==> src/rtl/sldu_ring_port_if.sv <==
// Handshake bundle between the SLDU ring endpoint and its surroundings:
// command, local tx/rx element streams and the link to the cluster ring router.
interface sldu_ring_port_if #(
    parameter int unsigned CntWidth  = 16,
    parameter int unsigned DataWidth = 64
);
    logic                 flush_i;
    logic                 cmd_valid_i;
    logic                 cmd_ready_o;
    logic                 cmd_dir_i;
    logic                 cmd_bypass_i;
    logic [CntWidth-1:0]  cmd_tx_len_i;
    logic [CntWidth-1:0]  cmd_rx_len_i;
    logic [DataWidth-1:0] tx_data_i;
    logic                 tx_valid_i;
    logic                 tx_ready_o;
    logic [DataWidth-1:0] rx_data_o;
    logic                 rx_valid_o;
    logic                 rx_ready_i;
    logic                 ring_conf_valid_o;
    logic                 ring_dir_o;
    logic                 ring_bypass_o;
    logic [DataWidth-1:0] ring_data_o;
    logic                 ring_valid_o;
    logic                 ring_ready_i;
    logic [DataWidth-1:0] ring_data_i;
    logic                 ring_valid_i;
    logic                 ring_ready_o;
    logic                 done_o;

    // master: the ring port itself; slave: SLDU datapath plus router
    modport master (
        input  flush_i, cmd_valid_i, cmd_dir_i, cmd_bypass_i, cmd_tx_len_i, cmd_rx_len_i,
        input  tx_data_i, tx_valid_i, rx_ready_i, ring_ready_i, ring_data_i, ring_valid_i,
        output cmd_ready_o, tx_ready_o, rx_data_o, rx_valid_o, ring_conf_valid_o,
        output ring_dir_o, ring_bypass_o, ring_data_o, ring_valid_o, ring_ready_o, done_o
    );

    modport slave (
        output flush_i, cmd_valid_i, cmd_dir_i, cmd_bypass_i, cmd_tx_len_i, cmd_rx_len_i,
        output tx_data_i, tx_valid_i, rx_ready_i, ring_ready_i, ring_data_i, ring_valid_i,
        input  cmd_ready_o, tx_ready_o, rx_data_o, rx_valid_o, ring_conf_valid_o,
        input  ring_dir_o, ring_bypass_o, ring_data_o, ring_valid_o, ring_ready_o, done_o
    );
endinterface

==> src/rtl/sldu_ring_port.sv <==
// SLDU-side endpoint of the inter-cluster ring: configures the router, streams
// TX_LEN local elements out and collects RX_LEN elements through a one-entry buffer.
module sldu_ring_port #(
    parameter int unsigned CntWidth  = 16,
    parameter int unsigned DataWidth = 64
) (
    input  logic              clk_i,
    input  logic              rst_ni,
    sldu_ring_port_if.master  bus
);
    localparam logic [1:0] IDLE   = 2'd0;
    localparam logic [1:0] CONF   = 2'd1;
    localparam logic [1:0] ACTIVE = 2'd2;
    localparam logic [1:0] DONE   = 2'd3;

    localparam logic [CntWidth-1:0] CntOne = {{(CntWidth-1){1'b0}}, 1'b1};

    logic [1:0]           state_q, state_d;
    logic                 dir_q, dir_d;
    logic                 bypass_q, bypass_d;
    logic [CntWidth-1:0]  tx_cnt_q, tx_cnt_d;
    logic [CntWidth-1:0]  rx_cnt_q, rx_cnt_d;
    logic                 rx_vld_q, rx_vld_d;
    logic [DataWidth-1:0] rx_data_q, rx_data_d;

    logic in_active;
    logic tx_open;
    logic rx_open;
    logic ring_rdy;
    logic tx_fire;
    logic rx_push;
    logic rx_pop;
    logic cmd_fire;

    assign in_active = (state_q == ACTIVE);
    assign tx_open   = in_active && (tx_cnt_q != '0);
    assign rx_open   = in_active && (rx_cnt_q != '0);
    // The buffer can take a new element when empty or when it is emptied this cycle
    assign ring_rdy  = rx_open && (!rx_vld_q || bus.rx_ready_i);
    assign tx_fire   = tx_open && bus.tx_valid_i && bus.ring_ready_i;
    assign rx_push   = ring_rdy && bus.ring_valid_i;
    assign rx_pop    = rx_vld_q && bus.rx_ready_i;
    assign cmd_fire  = (state_q == IDLE) && bus.cmd_valid_i && !bus.flush_i;

    assign bus.cmd_ready_o       = (state_q == IDLE) && !bus.flush_i;
    assign bus.ring_conf_valid_o = (state_q == CONF) && !bus.flush_i;
    assign bus.ring_dir_o        = dir_q;
    assign bus.ring_bypass_o     = bypass_q;
    assign bus.ring_valid_o      = tx_open && bus.tx_valid_i;
    assign bus.tx_ready_o        = tx_open && bus.ring_ready_i;
    assign bus.ring_data_o       = in_active ? bus.tx_data_i : '0;
    assign bus.ring_ready_o      = ring_rdy;
    assign bus.rx_valid_o        = rx_vld_q;
    assign bus.rx_data_o         = rx_data_q;
    assign bus.done_o            = (state_q == DONE);

    always_comb begin
        state_d   = state_q;
        dir_d     = dir_q;
        bypass_d  = bypass_q;
        tx_cnt_d  = tx_cnt_q;
        rx_cnt_d  = rx_cnt_q;
        rx_vld_d  = rx_vld_q;
        rx_data_d = rx_data_q;

        case (state_q)
            IDLE: begin
                if (cmd_fire) begin
                    dir_d    = bus.cmd_dir_i;
                    bypass_d = bus.cmd_bypass_i;
                    tx_cnt_d = bus.cmd_bypass_i ? '0 : bus.cmd_tx_len_i;
                    rx_cnt_d = bus.cmd_bypass_i ? '0 : bus.cmd_rx_len_i;
                    state_d  = CONF;
                end
            end
            CONF: state_d = ACTIVE;
            ACTIVE: begin
                if (tx_fire) tx_cnt_d = tx_cnt_q - CntOne;
                if (rx_push) rx_cnt_d = rx_cnt_q - CntOne;
                if ((tx_cnt_q == '0) && (rx_cnt_q == '0) && (!rx_vld_q || rx_pop)) begin
                    state_d = DONE;
                end
            end
            DONE:    state_d = IDLE;
            default: state_d = IDLE;
        endcase

        // A push in the same cycle as a pop keeps the buffer full with the new element
        if (rx_push) begin
            rx_vld_d  = 1'b1;
            rx_data_d = bus.ring_data_i;
        end else if (rx_pop) begin
            rx_vld_d  = 1'b0;
        end

        if (bus.flush_i) begin
            state_d  = IDLE;
            tx_cnt_d = '0;
            rx_cnt_d = '0;
            rx_vld_d = 1'b0;
        end
    end

    always_ff @(posedge clk_i or negedge rst_ni) begin
        if (!rst_ni) begin
            state_q   <= IDLE;
            dir_q     <= 1'b0;
            bypass_q  <= 1'b0;
            tx_cnt_q  <= '0;
            rx_cnt_q  <= '0;
            rx_vld_q  <= 1'b0;
            rx_data_q <= '0;
        end else begin
            state_q   <= state_d;
            dir_q     <= dir_d;
            bypass_q  <= bypass_d;
            tx_cnt_q  <= tx_cnt_d;
            rx_cnt_q  <= rx_cnt_d;
            rx_vld_q  <= rx_vld_d;
            rx_data_q <= rx_data_d;
        end
    end
endmodule

==> src/flat_wrapper.sv <==
// flat-port wrapper written by rule: the top's interface ports become plain ports
module sldu_ring_port_flat 
#(
    parameter int unsigned CntWidth  = 16,
    parameter int unsigned DataWidth = 64
)
  (clk_i, rst_ni, bus_flush_i, bus_cmd_valid_i, bus_cmd_dir_i, bus_cmd_bypass_i, bus_cmd_tx_len_i, bus_cmd_rx_len_i, bus_tx_data_i, bus_tx_valid_i, bus_rx_ready_i, bus_ring_ready_i, bus_ring_data_i, bus_ring_valid_i, bus_cmd_ready_o, bus_tx_ready_o, bus_rx_data_o, bus_rx_valid_o, bus_ring_conf_valid_o, bus_ring_dir_o, bus_ring_bypass_o, bus_ring_data_o, bus_ring_valid_o, bus_ring_ready_o, bus_done_o);
  sldu_ring_port_if #(.CntWidth(CntWidth), .DataWidth(DataWidth)) bus_i ();
  input  logic clk_i;
  input  logic rst_ni;
  input wire logic [$bits(bus_i.flush_i)-1:0] bus_flush_i;
  input wire logic [$bits(bus_i.cmd_valid_i)-1:0] bus_cmd_valid_i;
  input wire logic [$bits(bus_i.cmd_dir_i)-1:0] bus_cmd_dir_i;
  input wire logic [$bits(bus_i.cmd_bypass_i)-1:0] bus_cmd_bypass_i;
  input wire logic [$bits(bus_i.cmd_tx_len_i)-1:0] bus_cmd_tx_len_i;
  input wire logic [$bits(bus_i.cmd_rx_len_i)-1:0] bus_cmd_rx_len_i;
  input wire logic [$bits(bus_i.tx_data_i)-1:0] bus_tx_data_i;
  input wire logic [$bits(bus_i.tx_valid_i)-1:0] bus_tx_valid_i;
  input wire logic [$bits(bus_i.rx_ready_i)-1:0] bus_rx_ready_i;
  input wire logic [$bits(bus_i.ring_ready_i)-1:0] bus_ring_ready_i;
  input wire logic [$bits(bus_i.ring_data_i)-1:0] bus_ring_data_i;
  input wire logic [$bits(bus_i.ring_valid_i)-1:0] bus_ring_valid_i;
  output wire logic [$bits(bus_i.cmd_ready_o)-1:0] bus_cmd_ready_o;
  output wire logic [$bits(bus_i.tx_ready_o)-1:0] bus_tx_ready_o;
  output wire logic [$bits(bus_i.rx_data_o)-1:0] bus_rx_data_o;
  output wire logic [$bits(bus_i.rx_valid_o)-1:0] bus_rx_valid_o;
  output wire logic [$bits(bus_i.ring_conf_valid_o)-1:0] bus_ring_conf_valid_o;
  output wire logic [$bits(bus_i.ring_dir_o)-1:0] bus_ring_dir_o;
  output wire logic [$bits(bus_i.ring_bypass_o)-1:0] bus_ring_bypass_o;
  output wire logic [$bits(bus_i.ring_data_o)-1:0] bus_ring_data_o;
  output wire logic [$bits(bus_i.ring_valid_o)-1:0] bus_ring_valid_o;
  output wire logic [$bits(bus_i.ring_ready_o)-1:0] bus_ring_ready_o;
  output wire logic [$bits(bus_i.done_o)-1:0] bus_done_o;
  assign bus_i.flush_i = bus_flush_i;
  assign bus_i.cmd_valid_i = bus_cmd_valid_i;
  assign bus_i.cmd_dir_i = bus_cmd_dir_i;
  assign bus_i.cmd_bypass_i = bus_cmd_bypass_i;
  assign bus_i.cmd_tx_len_i = bus_cmd_tx_len_i;
  assign bus_i.cmd_rx_len_i = bus_cmd_rx_len_i;
  assign bus_i.tx_data_i = bus_tx_data_i;
  assign bus_i.tx_valid_i = bus_tx_valid_i;
  assign bus_i.rx_ready_i = bus_rx_ready_i;
  assign bus_i.ring_ready_i = bus_ring_ready_i;
  assign bus_i.ring_data_i = bus_ring_data_i;
  assign bus_i.ring_valid_i = bus_ring_valid_i;
  assign bus_cmd_ready_o = bus_i.cmd_ready_o;
  assign bus_tx_ready_o = bus_i.tx_ready_o;
  assign bus_rx_data_o = bus_i.rx_data_o;
  assign bus_rx_valid_o = bus_i.rx_valid_o;
  assign bus_ring_conf_valid_o = bus_i.ring_conf_valid_o;
  assign bus_ring_dir_o = bus_i.ring_dir_o;
  assign bus_ring_bypass_o = bus_i.ring_bypass_o;
  assign bus_ring_data_o = bus_i.ring_data_o;
  assign bus_ring_valid_o = bus_i.ring_valid_o;
  assign bus_ring_ready_o = bus_i.ring_ready_o;
  assign bus_done_o = bus_i.done_o;
  sldu_ring_port #(.CntWidth(CntWidth), .DataWidth(DataWidth)) u_core (.clk_i(clk_i), .rst_ni(rst_ni), .bus(bus_i));
endmodule
==> config.mk <==
export PLATFORM = ihp-sg13g2
export DESIGN_NAME = sldu_ring_port_flat
export DESIGN_NICKNAME = d
export VERILOG_FILES = /design/src/rtl/sldu_ring_port_if.sv /design/src/rtl/sldu_ring_port.sv /design/src/flat_wrapper.sv
export SDC_FILE = /design/constraint.sdc
export NUM_CORES = 1
export LEC_CHECK = 0
export BUFFER_PORTS_ARGS = -buffer_cell sg13g2_buf_2
export CORE_ASPECT_RATIO = 1.2
export CORE_MARGIN = 24
export CORE_UTILIZATION = 35
export CTS_CLUSTER_SIZE = 6
export DETAILED_ROUTE_END_ITERATION = 10
export GPL_TIMING_DRIVEN = 0
export MAX_ROUTING_LAYER = Metal4
export SETUP_SLACK_MARGIN = 0.4
export SLEW_MARGIN = 20
export SYNTH_ARGS = -nofsm -noshare
export SYNTH_HDL_FRONTEND = slang
export SYNTH_SLANG_ARGS = --single-unit
==> constraint.sdc <==
create_clock -name clk_i -period 2 [get_ports clk_i]
set_input_delay 0.5 -clock clk_i [delete_from_list [all_inputs] [get_ports clk_i]]
set_output_delay 0.5 -clock clk_i [all_outputs]
set_load 0.03 [all_outputs]
==> results of run 1 <==
[layout make-up]
class,count,area share (%)
plain buffers,39,6.015
clock buffers,17,4.575
clock inverters,11,0.3656
inverters,26,0.8752
multi-input cells,372,25.63
flip-flops and latches,101,30.26
repair buffers,408,32.27
[routing by layer]
layer	vias to the layer above	share of wire, %
Metal1	2806	-
Metal5	-	0
Metal2	2542	48
Metal3	132	50
Metal4	0	2.3
[flip-flops by register name (all words and copies together) (netlist names)]
register	flops
u_core.rx_cnt_q	16
u_core.tx_cnt_q	16
u_core.state_q	2
u_core.bus.rx_data_o	64
u_core.bus.ring_bypass_o	1
u_core.bus.ring_dir_o	1
u_core.bus.rx_valid_o	1
[kinds of logic after synthesis]
family	count (synthesis)
buf+inv	65
flops	101
mux	67
simple gates	197
compound gates	108
[stage by stage]
stage | utilization [%] | instance area, um^2 | total power [W]
2_1_floorplan | - | 9791 | 0.005103
3_3_place_gp | 46.45 | 12560 | 0.005979
3_5_place_dp | 47.74 | 12910 | 0.006024
4_1_cts | 58.47 | 15810 | 0.008189
5_1_grt | 60.59 | 16380 | 0.008543
6_report | 60.59 | 16380 | 0.008230
[worst max-delay path, cell delays in order (launching register included)]
cell and delay (ns):
dfrbpq_2 0.18, buf_8 0.07, nor4_2 0.17, nand4_1 0.13
buf_2 0.12, nor4_2 0.12, buf_8 0.12, buf_16 0.07
buf_16 0.06, buf_16 0.06, nor2_2 0.03, buf_8 0.08
[power by group through the flow]
stage          sequential, W  combinational [W]  clock [W]
3_3_place_gp         0.00389            0.00209          0
3_5_place_dp         0.00388            0.00214          0
5_1_grt              0.00394            0.00265    0.00195
6_report             0.00388            0.00251    0.00184
2_1_floorplan        0.00441           0.000692          0
4_1_cts              0.00388            0.00242    0.00188
[repair_timing]
action / CTS / global route
hold buffers: 0 / 0
setup buffers: 32 / 23
endpoints found under the setup margin: 163 / 166
pin swaps: 82 / 21
resized for setup: 227 / 73
[worst min path at each step]
stage,start,endpoint,depth (start not counted)
2_1_floorplan,u_core.rx_cnt_q[14],u_core.rx_cnt_q[14],2
3_3_place_gp,u_core.tx_cnt_q[14],u_core.tx_cnt_q[14],1
3_5_place_dp,u_core.tx_cnt_q[14],u_core.tx_cnt_q[14],1
4_1_cts,u_core.tx_cnt_q[14],u_core.tx_cnt_q[14],1
5_1_grt,u_core.bus.rx_data_o[24],u_core.bus.rx_data_o[24],1
6_report,u_core.bus.rx_data_o[18],u_core.bus.rx_data_o[18],1
[layout by cell type, fill, tap and decap left out, types with 20 or more instances in the layout]
cell type  Yosys  layout
buf_16         7      47
buf_8          2      84
buf_1         28      78
inv_1         26      36
dfrbpq_1     101      96
nand2_1       30      27
mux2_1        67      67
o21ai_1       54      54
buf_2          2     250
and2_1        83      60
and2_2         0      23
a21oi_1       20      20
==> summary.md, run 1 <==
| Metric | Value |
|---|---|
| Most common cell in the netlist | `dfrbpq_1` |
| Die Ht | `between 200 and 250 um` |
| Internal cell power | `just over 0.006 W` |
| Leading post-synthesis cells by cell area | `dfrbpq_1 (51%), mux2_1 (12%), and2_1 (7.7%)` |
| Area enclosed by the die boundary | `approximately 46000 um^2` |
| Tightest hold margin | `between 0.3 and 0.4 ns` |
| Routed wire per std cell | `34.56 um` |
| Place WS | `-0.5686 ns` |
| Count of final setup violators | `1` |
| Commonest cells in the netlist | `dfrbpq_1 (101), and2_1 (83), mux2_1 (67)` |
| Number of cells in the finished layout apart from fillers | `about 1000` |
| Metal3 Usage GRT | `between 10% and 20%` |
| Syn_nets | `708` |
| Fraction of final layout cells with drive strength greater than 1 | `between 40 and 50%` |
| WL Metal2 | `around 16 mm` |
| Vias in the first global route | `between 5000 and 6000` |
| Sequential share of power | `between 40% and 50%` |
| Seq cells post-synth | `roughly 100` |
| Antenna violations before repair | `0` |
| Fmax | `0.4953 GHz` |
| Critical Path End Type | `output pin` |
| Clock latency on the worst-skew pair | `approximately 0.30 ns` |
| Tapcell count | `0` |
| Grt peak-use layer | `Metal2` |
| Average footprint of a synthesized cell | `around 18 um^2` |
| Clk sink count | `around 100` |
| CP max FO | `2` |
| Failing checks | `max-fanout violations, negative setup slack` |
| Required time of the critical path | `1.50 ns` |
| Number of nets with antenna violations after routing | `0` |
| Comb power frac | `roughly 31%` |
| Number of hold-slack violations in the final timing report | `0` |
| Routed via count | `around 5500` |
| Initial core utilization | `between 30% and 40%` |
| IO Port Bufs | `305` |
| Metal3 wire length | `~17 mm` |
| Net count, final | `approximately 1100` |
| First-pass GRT wire length | `around 46 mm` |
| Reg2reg end | `u_core.rx_cnt_q[0]` |
| Launching element of the worst setup path | `u_core.rx_cnt_q[0]` |
| Minimum clock period after layout | `approximately 2 ns` |
| Max Root-Sink Buffers | `2` |
| Portion of netlist area occupied by mux cells | `12.45%` |
| Commonest register cell after synthesis | `dfrbpq_1` |
| Synth cell types | `28` |
| Post-detailed-route DRC marker count | `0` |
| Final GP Congestion | `roughly 0.79` |
| CTS clock-pin slew for the worst setup and hold paths | `0.03 ns` |
| Post-detailed-routing wire length | `33.67 mm` |
| Clock tree skew after final layout | `about 0.011 ns` |
| Wire length on Metal4 | `779 um` |
| Pins over their fanout limit | `1` |
| Max rail drop VDD | `slightly above 6 mV` |
| Final WS setup | `-0.01889 ns` |
| Maximum number of pins on one net before global-route repair | `17` |
| Core ar. | `roughly 27000 um^2` |
| Standard-cell rows | `47` |
| Global routing Metal2 resource utilization | `between 20 and 25%` |
| Standby leakage power | `867.0 nW` |
| Length of the first detailed-routing pass in iterations | `4` |
| Share of the cycle needed by the critical path after routing | `100.9%` |
| N_diodes | `0` |
| Final max-slew violation count | `0` |
| CTS tree | `built` |
| Worst slew margin relative to its limit | `a little over 80%` |
| FF+latch area | `between 4000 and 5000 um^2` |
| Share of the yosys chip area belonging to registers | `50.66%` |
| Total area of multi-input combinational cells | `roughly 4200 um^2` |
| Via density per instance | `roughly 5.6` |
| Filler Cells Inserted | `1315` |
| All-layer global routing usage | `about an eighth` |
| Area leader, netlist | `dfrbpq_1` |
| Die X-Extent | `around 200 um` |
| Main combinational cell family by area after synthesis | `simple AND/OR/NAND/NOR gates` |
| Number of levels the H-tree was split into | `4` |
| Worst reg2reg startpoint | `u_core.rx_cnt_q[0]` |
| CTS root buf | `buf_8` |
| Power density of the placed cells | `roughly 500 nW/um^2` |
| Share of the synthesized area in the top cell type | `50.66%` |
| Critical path type | `reg -> out` |
| Max cap viols | `0` |
| Post-synthesis simple-gate area fraction | `approximately 18%` |
| Clock buffer count from CTS | `17` |
| Number of violations reported at the end of detailed-routing iteration 0 | `280` |
| Number of top-level design ports | `about 300` |
| Setup repair after global routing missed its margin | `yes` |
| Switching part of the total | `a little over a quarter` |
| Flop2flop setup slack | `about 0.010 ns` |
| Accumulated negative setup slack | `-0.01889 ns` |
| Area of the mapped netlist | `9767 um^2` |
| Critical path capture point | `bus_ring_ready_o` |
| Global route total overflow | `0` |
| Total half-perimeter wirelength after legalization and detailed placement | `roughly 25 mm` |
| Worst path arrival time | `between 1.5 and 2 ns` |
| # placed instances | `about 890` |
| Relative area change from synthesis to final layout | `67.69%` |
| Worst min-delay path class | `reg -> reg` |
| Psw | `approximately 0.0022 W` |
| Number of warnings issued by yosys | `1` |
| Fraction of power consumed by the clock network | `between 20% and 30%` |
| Metal4 demand-to-capacity share in global routing | `less than 1%` |
| Fraction of synthesized cell area in xor and xnor cells | `0%` |
| Number of cells traversed by the worst register-to-register path | `18` |
| Least-Margin Pin Slew | `between 0.4 and 0.5 ns` |
| Compound-Gate Fraction of Synth Area | `10.99%` |
| Outcome | `finished with violations` |
| Instance count of the mapped netlist | `538` |
| Type of element launching the critical path | `flip-flop` |
Power figures use the tool's default switching activity.
==> run 2, diff against run 1 <==
--- a/config.mk
+++ b/config.mk
@@ -5,7 +5,7 @@
 export SDC_FILE = /design/constraint.sdc
 export NUM_CORES = 1
 export LEC_CHECK = 0
-export BUFFER_PORTS_ARGS = -buffer_cell sg13g2_buf_2
+export BUFFER_PORTS_ARGS = -buffer_cell sg13g2_buf_1
 export CORE_ASPECT_RATIO = 1.2
 export CORE_MARGIN = 24
 export CORE_UTILIZATION = 35
@@ -13,7 +13,6 @@
 export DETAILED_ROUTE_END_ITERATION = 10
 export GPL_TIMING_DRIVEN = 0
 export MAX_ROUTING_LAYER = Metal4
-export SETUP_SLACK_MARGIN = 0.4
 export SLEW_MARGIN = 20
 export SYNTH_ARGS = -nofsm -noshare
 export SYNTH_HDL_FRONTEND = slang
==> run 2 against run 1 <==
Effect of this change:
- the flow still finishes with violations (max-fanout violations, negative setup slack)
- largest power group unchanged
- power shrank 5.0%
- register-to-register slack better by 0.05 ns
- highest routed layer unchanged
- first-iteration DRC count decreased by 34%
- flip-flop and latch count stayed put
- hold slack worse by 0.0017 ns
- critical path depth is the same
- combinational power is 16% lower
- largest cell class is now registers
- clock-buffer cell count unchanged
- non-clock buffer count decreased by 12
- sequential power barely moved
==> summary.md, run 2 (synthesized netlist as in run 1, its figures left out) <==
| Metric | Value |
|---|---|
| Outcome | `finished with violations` |
| Failing checks | `max-fanout violations, negative setup slack` |
| Tightest hold margin | `0.3127 ns (-0.001706 ns)` |
| Clock tree skew after final layout | `0.007228 ns (-0.003701 ns)` |
| Via density per instance | `5.526 (-1.8%)` |
| Die Ht | `231.0 um (unchanged)` |
| Final Power | `0.007822 W (-5.0%)` |
| Area enclosed by the die boundary | `46310 um^2 (unchanged)` |
| Maximum number of pins on one net before global-route repair | `17 (unchanged)` |
| Global route total overflow | `0 (unchanged)` |
| Most common cell after layout, fill and taps aside | `buf_1` |
| Fraction of final layout cells with drive strength greater than 1 | `11.85% (-32 points)` |
| Uppermost layer routed | `Metal4` |
| Internal cell power | `0.005698 W (-5.8%)` |
| Final WS setup | `-0.06684 ns (-0.04795 ns)` |
| Power density of the placed cells | `561.5 nW/um^2 (+12%)` |
| Initial core utilization | `36.13% (unchanged)` |
| Worst path arrival time | `1.57 ns (+0.05 ns)` |
| Standby leakage power | `928.8 nW (+7.1%)` |
| Number of nets with antenna violations after routing | `0 (unchanged)` |
| Number of hold-slack violations in the final timing report | `0 (unchanged)` |
| Switching part of the total | `27.13% (+0.67 points)` |
| Required time of the critical path | `1.50 ns (about the same)` |
| Clk sink count | `101 (unchanged)` |
| Worst slew margin relative to its limit | `81.37% (-0.87 points)` |
| CTS clock-pin slew for the worst setup and hold paths | `0.03 ns (about the same)` |
| Type of element launching the critical path | `flip-flop` |
| Total half-perimeter wirelength after legalization and detailed placement | `24.40 mm (-3.1%)` |
| CTS tree | `built` |
| Number of levels the H-tree was split into | `4 (unchanged)` |
| Pins over their fanout limit | `1 (unchanged)` |
| Wire length on Metal4 | `527 um (-32%)` |
| Critical path type | `reg -> out` |
| IO Port Bufs | `305 (unchanged)` |
| Post-detailed-route DRC marker count | `0 (unchanged)` |
| Psw | `0.002122 W (-2.5%)` |
| Routed via count | `5316 (-3.0%)` |
| Antenna violations before repair | `0 (unchanged)` |
| Clock buffer count from CTS | `17 (unchanged)` |
| Setup repair after global routing missed its margin | `yes` |
| Minimum clock period after layout | `2.067 ns (+0.04795 ns)` |
| Core ar. | `27030 um^2 (unchanged)` |
| Fraction of power consumed by the clock network | `23.5% (+1.1 points)` |
| Max cap viols | `0 (unchanged)` |
| Critical Path End Type | `output pin` |
| CP max FO | `5 (+3)` |
| Number of violations reported at the end of detailed-routing iteration 0 | `186 (-34%)` |
| WL Metal2 | `12.93 mm (-19%)` |
| Final max-slew violation count | `0 (unchanged)` |
| Final GP Congestion | `0.7923 (+0.88%)` |
| Count of final setup violators | `1 (unchanged)` |
| Tapcell count | `0 (unchanged)` |
| Number of flip-flops in the largest register | `64 (unchanged)` |
| Max Root-Sink Buffers | `2 (unchanged)` |
| Least-Margin Pin Slew | `0.4672 ns (+0.02171 ns)` |
| Max rail drop VDD | `9.175 mV (+49%)` |
| Die X-Extent | `200.5 um (unchanged)` |
| Accumulated negative setup slack | `-0.06684 ns (-0.04795 ns)` |
| Sequential share of power | `49.6% (+2.5 points)` |
| Fmax | `0.4838 GHz (-2.3%)` |
| Net count, final | `1123 (-1.1%)` |
| Standard-cell rows | `47 (unchanged)` |
| Most used cells in the layout excluding fill and tap cells | `buf_1 (351), dfrbpq_1 (97), and2_1 (83)` |
| CTS root buf | `buf_8` |
| Routed wire per std cell | `31.10 um (-10%)` |
| N_diodes | `0 (unchanged)` |
| Relative area change from synthesis to final layout | `42.62%` |
| Number of top-level design ports | `307 (unchanged)` |
| Metal3 wire length | `16.46 mm (-2.5%)` |
| Post-detailed-routing wire length | `29.92 mm (-11%)` |
| Length of the first detailed-routing pass in iterations | `4 (unchanged)` |
| First-pass GRT wire length | `42.64 mm (-8.1%)` |
| Worst min-delay path class | `reg -> reg` |
| Share of the cycle needed by the critical path after routing | `103.3% (+2.4 points)` |
| All-layer global routing usage | `11.29% (-1.2 points)` |
| Clock latency on the worst-skew pair | `0.30 ns (about the same)` |
| Vias in the first global route | `5610 (-3.0%)` |
| Comb power frac | `26.9% (-3.6 points)` |
[run 2: changes by cell type in the layout (fill, tap and decap cells not counted), sizes merged]
cell / previous run / this run
buf: 464 / 452
[run 2: per-layer routing]
layer   GRT usage (%)  up-vias
Metal1              -     2770
Metal4       0.009333        0
Metal5              -        -
Metal3          15.63      117
Metal2          17.19     2429
[run 2: worst max-delay path: stages, from the launching register on]
cell	delay [ns]
dfrbpq_2	0.20
nor4_2	0.16
buf_1	0.12
nand4_1	0.10
buf_2	0.11
nor4_2	0.16
buf_8	0.12
buf_16	0.07
buf_16	0.06
buf_16	0.06
nor2_2	0.03
buf_8	0.08
[run 2: timing repair]
item / 4_1_cts / 5_1_grt
setup buffers: 29 / 21
hold buffers: 0 / 0
pin swaps: 6 / 7
gates resized for setup: 97 / 15
gates cloned: 0 / 0
endpoints found under the setup margin: 136 / 83
[run 2: final timing paths]
path                                      from                        to  slack [ns]  cells after the start
setup / recovery            u_core.rx_cnt_q[8]          bus_ring_ready_o       -0.07                     11
hold / removal             u_core.tx_cnt_q[14]       u_core.tx_cnt_q[14]        0.31                      1
setup reg to reg            u_core.rx_cnt_q[8]  u_core.bus.rx_data_o[33]        0.06                     14
hold reg to reg            u_core.tx_cnt_q[14]       u_core.tx_cnt_q[14]        0.31                      1
max in group asynchronous               rst_ni  u_core.bus.rx_data_o[29]        0.68                      5
min in group asynchronous               rst_ni  u_core.bus.rx_data_o[61]        0.59                      2
[run 2: cell type report]
class / count / area (um^2)
clock buffers: 17 / 749.3
repair buffers: 399 / 3279
plain buffers: 36 / 616.9
multi-input cells: 372 / 4128
fillers: 1512 / 13100
flip-flops and latches: 101 / 4955
clock inverters: 11 / 59.88
inverters: 26 / 141.5
[run 2: power by group through the flow]
stage                     logic, W  registers (W)  clock network, W
after global routing       0.00224        0.00394           0.00195
after CTS                  0.00208        0.00388           0.00188
after detailed placement   0.00196        0.00387                 0
after floorplan           0.000688        0.00441                 0
final                      0.00210        0.00388           0.00184
after global placement     0.00191        0.00390                 0
[run 2: through the flow]
step / std cells / cell area (um^2) / utilization (%) / setup WS (ns)
final: 962 / 13930 / 51.53 / -0.06684
after detailed placement: 892 / 12340 / 45.63 / -0.6440
after global placement: 843 / 11980 / 44.32 / -1.182
after CTS: 947 / 13740 / 50.84 / 0.003348
after global routing: 962 / 13930 / 51.53 / -0.1511
after floorplan: 538 / 9767 / - / 0.2550
